$ cat src/rtl/jb_target_predictor.sv
// Direct-mapped branch target buffer with same-cycle lookup and EX-driven training/redirect.
// Optional build macro JB_PREDICTOR_STATS_EN adds 32-bit lookup/hit/update/mispredict counters.
module jb_target_predictor #(
    parameter int IDX_W = 4,
    parameter int TAG_W = 26
) (
    input  logic        clk,
    input  logic        rst,
    input  logic [31:0] fetch_pc,
    output logic        pred_taken,
    output logic [31:0] pred_target,
    input  logic        upd_valid,
    input  logic [31:0] upd_pc,
    input  logic        upd_taken,
    input  logic [31:0] upd_target,
    input  logic        upd_pred_taken,
    input  logic [31:0] upd_pred_target,
    output logic        redirect,
    output logic [31:0] redirect_pc
`ifdef JB_PREDICTOR_STATS_EN
    ,
    output logic [31:0] stat_lookups,
    output logic [31:0] stat_hits,
    output logic [31:0] stat_updates,
    output logic [31:0] stat_mispredicts
`endif
);

    localparam int ENTRIES = 1 << IDX_W;

    logic              valid_q [ENTRIES];
    logic [TAG_W-1:0]  tag_q   [ENTRIES];
    logic [30:0]       tgt_q   [ENTRIES];
    logic [1:0]        ctr_q   [ENTRIES];

    logic [IDX_W-1:0]  f_idx;
    logic [TAG_W-1:0]  f_tag;
    logic              f_hit;
    logic [IDX_W-1:0]  u_idx;
    logic [TAG_W-1:0]  u_tag;
    logic              u_hit;
    logic              unused_bits;

    function automatic logic [1:0] ctr_inc(input logic [1:0] c);
        return (c == 2'b11) ? c : c + 2'b01;
    endfunction

    function automatic logic [1:0] ctr_dec(input logic [1:0] c);
        return (c == 2'b00) ? c : c - 2'b01;
    endfunction

    // Fetch-side lookup: purely combinational from the table registers.
    assign f_idx = fetch_pc[IDX_W+1:2];
    assign f_tag = fetch_pc[31:IDX_W+2];
    assign f_hit = valid_q[f_idx] && (tag_q[f_idx] == f_tag);

    assign pred_taken  = f_hit && ctr_q[f_idx][1];
    assign pred_target = pred_taken ? {tgt_q[f_idx], 1'b0} : 32'd0;

    // Fetch PCs are word aligned, so the low bits never select anything.
    assign unused_bits = ^fetch_pc[1:0];

    // Mispredict detection depends only on the EX-side inputs.
    always_comb begin
        redirect    = 1'b0;
        redirect_pc = 32'd0;
        if (upd_valid) begin
            if (upd_taken && (!upd_pred_taken || (upd_pred_target != upd_target))) begin
                redirect    = 1'b1;
                redirect_pc = upd_target;
            end else if (!upd_taken && upd_pred_taken) begin
                redirect    = 1'b1;
                redirect_pc = upd_pc + 32'd4;
            end
        end
    end

    assign u_idx = upd_pc[IDX_W+1:2];
    assign u_tag = upd_pc[31:IDX_W+2];
    assign u_hit = valid_q[u_idx] && (tag_q[u_idx] == u_tag);

    // Training stage: new contents become visible to lookups on the next cycle.
    always_ff @(posedge clk) begin
        if (rst) begin
            for (int i = 0; i < ENTRIES; i++) begin
                valid_q[i] <= 1'b0;
                tag_q[i]   <= '0;
                tgt_q[i]   <= '0;
                ctr_q[i]   <= 2'b01;
            end
        end else if (upd_valid) begin
            if (u_hit) begin
                if (upd_taken) begin
                    ctr_q[u_idx] <= ctr_inc(ctr_q[u_idx]);
                    tgt_q[u_idx] <= upd_target[31:1];
                end else begin
                    ctr_q[u_idx] <= ctr_dec(ctr_q[u_idx]);
                end
            end else if (upd_taken) begin
                valid_q[u_idx] <= 1'b1;
                tag_q[u_idx]   <= u_tag;
                tgt_q[u_idx]   <= upd_target[31:1];
                ctr_q[u_idx]   <= 2'b10;
            end
        end
    end

`ifdef JB_PREDICTOR_STATS_EN
    always_ff @(posedge clk) begin
        if (rst) begin
            stat_lookups     <= 32'd0;
            stat_hits        <= 32'd0;
            stat_updates     <= 32'd0;
            stat_mispredicts <= 32'd0;
        end else begin
            stat_lookups <= stat_lookups + 32'd1;
            if (f_hit)
                stat_hits <= stat_hits + 32'd1;
            if (upd_valid)
                stat_updates <= stat_updates + 32'd1;
            if (redirect)
                stat_mispredicts <= stat_mispredicts + 32'd1;
        end
    end
`endif

endmodule

$ cat config.mk
export PLATFORM = ihp-sg13g2
export DESIGN_NAME = jb_target_predictor
export DESIGN_NICKNAME = d
export VERILOG_FILES = /design/src/rtl/jb_target_predictor.sv
export SDC_FILE = /design/constraint.sdc
export NUM_CORES = 2
export LEC_CHECK = 0
export BUFFER_PORTS_ARGS = -buffer_cell sg13g2_buf_1
export CAP_MARGIN = 40
export CORE_MARGIN = 17
export CORE_UTILIZATION = 56
export DETAILED_ROUTE_END_ITERATION = 12
export GPL_TIMING_DRIVEN = 0
export MAX_ROUTING_LAYER = Metal4
export PLACE_DENSITY_LB_ADDON = 0.08
export SYNTH_ARGS = -nofsm -noshare
export SYNTH_HDL_FRONTEND = slang
export SYNTH_SLANG_ARGS = --single-unit
$ cat constraint.sdc
create_clock -name clk -period 2.71 [get_ports clk]
set_input_delay 0.542 -clock clk [delete_from_list [all_inputs] [get_ports clk]]
set_output_delay 0.542 -clock clk [all_outputs]
set_load 0.01 [all_outputs]
==> flow_metrics.py <==
metrics = {
    "setup_path": {
        "reg2regPathDepth": 17,
        "path_class": "input port to primary output",
        "required_ps": 2170,
        "worst-path-max-fanout": 8,
        "cp_num_cells": 17,
        "max_stage_delay_ps": 500,
        "startpoint_type": "input port",
        "crit_arrival_ps": 3190,
        "endpoint_kind": "primary output",
        "cpMaxStageDelayCell": "nand4_1",
        "cp_top_family": "buffers and inverters",
        "crit_buf_inv": 9,
        "critPathMostFrequentCell": "buf_16",
        "worstPathCellList": "buf_16, buf_16, buf_1, buf_8, buf_8, mux2_1, nand2_1, o21ai_1, xnor2_1, nand4_1, nor4_1, nand4_1, buf_8, buf_16, buf_16, nor2b_1, buf_2",
    },
    "yosys": {
        "synthTopCellsByCount": "nand2_1, dfrbpq_1, o21ai_1",
        "synth_top_cell_area_share": 0.4661,
        "synth_top_area_cell": "dfrbpq_1",
        "synthFlopType": "dfrbpq_1",
        "synth.top_cells.by_area": "dfrbpq_1, mux4_1, mux2_1",
        "postSynthCellCount": 5136,
        "synth-seq-cells": 960,
        "yosysMostFrequentCell": "nand2_1",
        "synth.distinct_cells": 37,
        "avgSynthCellArea_um2": 19.65,
        "ys_seq_area_frac": 0.4661,
        "syn_area_um2": 100900,
        "yosys_warnings": 1,
    },
    "power": {
        "total_power_mw": 36.85,
        "power_leakage_nw": 4000,
        "ir_worst_vdd_uv": 14700,
        "power.density_nw_per_um2": 278.8,
    },
    "drt": {
        "num_vias": 52560,
        "drt_iter0_markers": 6470,
        "wl_mm": 359.1,
        "metal3_wirelength_mm": 147.1,
        "ant_nets": 0,
        "wl_metal2_mm": 158.7,
        "routed-wl-metal4_mm": 53.29,
        "drt-vias-per-instance": 7.330,
        "route.detailed.wl_per_inst_um": 50.08,
        "drc": 0,
        "drt_pass1_iterations": 8,
    },
    "cells_and_area": {
        "nFillCells": 6965,
        "drive_above_1_share": 0.1331,
        "multiInputGateArea_um2": 47350,
        "fin_util": 0.7433,
        "nNetsFinal": 7296,
        "stdcell_count": 7171,
        "syn_to_final_growth_pct": 30.99,
        "regArea_um2": 47030,
    },
    "die": {
        "num_rows": 111,
        "n_tap_cell": 0,
        "initial_core_util": 0.5674,
        "num_io_pins": 199,
        "die_h_um": 458.5,
        "die_w_um": 458.5,
        "dieArea_um2": 210200,
        "core_area_um2": 177800,
    },
    "grt": {
        "antenna_found_initial": 3,
        "grt_pass1_vias": 46960,
        "grt_use_total": 0.2852,
        "grt_pass1_wl_mm": 465.1,
        "grt_max_degree": 17,
        "gr-total-overflow": 0,
    },
    "run_status": {
        "status": "finished with violations",
        "violations": "fanout limit, setup timing",
    },
    "cts": {
        "clockBufferDepth": 4,
        "ctsRootBufferMaster": "buf_16",
        "cts_inserted_buffers": 169,
        "htree_levels": 5,
        "cts_hold_buf": 0,
        "cts.sinks": 960,
        "clkSlewWorstSetupHoldPaths_ps": 20,
        "clk_latency_ps": 420,
        "cts_tree": "done",
    },
    "sta": {
        "hold_violations": 0,
        "skew_ps": 12.37,
        "rsz0062_at_grt": "true",
        "setup_viol": 552,
        "finalSetupTns_ps": -307440,
        "hold_ws_ps": 292.1,
        "fmax_ghz": 0.2677,
        "finalCritPeriodShare": 1.379,
        "min_period_ps": 3736,
        "worst_slew_pin_slew_ps": 633.9,
        "slew_violations": 0,
        "relSlewSlack": 0.7472,
        "drv_fanout": 1,
        "setup_slack_ps": -1026,
    },
    "place": {
        "gp_congestion": 0.7439,
        "port-buffer-count": 129,
        "dp_hpwl_mm": 275.9,
        "dp_cells": 6733,
    },
    "min_path": {
        "hold_path_class": "flip-flop to flip-flop",
        "min_path_cells": 2,
    },
    "job": {
        "timing.max_cap.violations": 0,
    },
}
worst register-to-register path: stages, from the launching register on:
cell and delay [ps]:
dfrbpq_1 190, mux4_1 240, xnor2_1 190, nand4_1 270, o21ai_1 190, nand4_1 220
nor4_2 210, nand4_1 360, buf_4 200, buf_16 90, buf_16 70, buf_16 70
buf_16 70, nand2_2 60, buf_16 110, buf_16 90, buf_16 80, mux2_1 160
final timing paths:
| kind | end | start | slack, ps |
|---|---|---|---|
| setup / recovery | pred_target[19] | fetch_pc[4] | -1030 |
| hold / removal | tgt_q[8][22] | tgt_q[8][22] | 290 |
| setup reg to reg | tag_q[4][16] | tag_q[15][21] | -300 |
| hold reg to reg | tgt_q[8][22] | tgt_q[8][22] | 290 |
flip-flops by register name, indices dropped and copies added, names as in the netlist:
signal / flops
valid_q: 16
ctr_q: 32
tag_q: 416
tgt_q: 496
metrics by stage:
step                worst slack (ps)  instance area [um^2]
floorplan                      5.654                108000
global placement               -1986                108900
detailed placement             -3303                112600
CTS                           -854.8                126300
global route                   -1120                132200
finish                         -1026                132200
cell type report:
type / instances / share of cell area
Antenna cell: 2 / 0.00008236
Buffer: 556 / 0.05877
Clock buffer: 177 / 0.06074
Inverter: 60 / 0.002800
Multi-Input combinational cell: 3536 / 0.3582
Sequential cell: 960 / 0.3558
Tie cell: 961 / 0.05277
Timing Repair Buffer: 919 / 0.1108
timing repair:
item	CTS	global route
gates resized for setup	628	456
setup endpoints to repair	1025	960
setup buffers	115	184
pin swaps	56	78
cell usage in the layout, fill, tap and decap left out, drive strengths merged, types with 2 or more instances in the layout:
| master | n |
|---|---|
| buf | 1652 |
| nand2 | 1089 |
| dfrbpq | 960 |
| tiehi | 960 |
| o21ai | 564 |
| mux2 | 486 |
| nor2b | 460 |
| mux4 | 399 |
| nor2 | 118 |
| xnor2 | 82 |
| a22oi | 64 |
| inv | 60 |
| nand3 | 44 |
| nor3 | 33 |
| nand2b | 31 |
| nand4 | 28 |
| xor2 | 23 |
| a21oi | 23 |
| a221oi | 21 |
| nor4 | 18 |
| and2 | 14 |
| or2 | 10 |
| and4 | 10 |
| and3 | 9 |
| a21o | 5 |
| antennanp | 2 |
| or3 | 2 |
| nand3b | 2 |
cell families after synthesis:
| family | share of synthesized area |
|---|---|
| AO/OA/AOI/OAI | 0.06330 |
| XOR/XNOR | 0.01510 |
| buffers and inverters | 0.06861 |
| flip-flops | 0.4661 |
| multiplexers | 0.2380 |
| other | 0.0001438 |
| AND/OR/NAND/NOR | 0.1487 |
per-layer routing:
layer,share of wire,global-route usage,vias to the layer above
Metal5,0,-,-
Metal4,0.15,0.04273,0
Metal3,0.41,0.3083,4722
Metal1,-,-,22160
Metal2,0.44,0.4992,25680
power by group:
group          switching, mW  internal [mW]  total, mW
Sequential            0.0559           19.3       19.4
Clock                   4.88           9.51       14.4
Combinational           1.72           1.37       3.09
(Power assumes the default switching activity.)
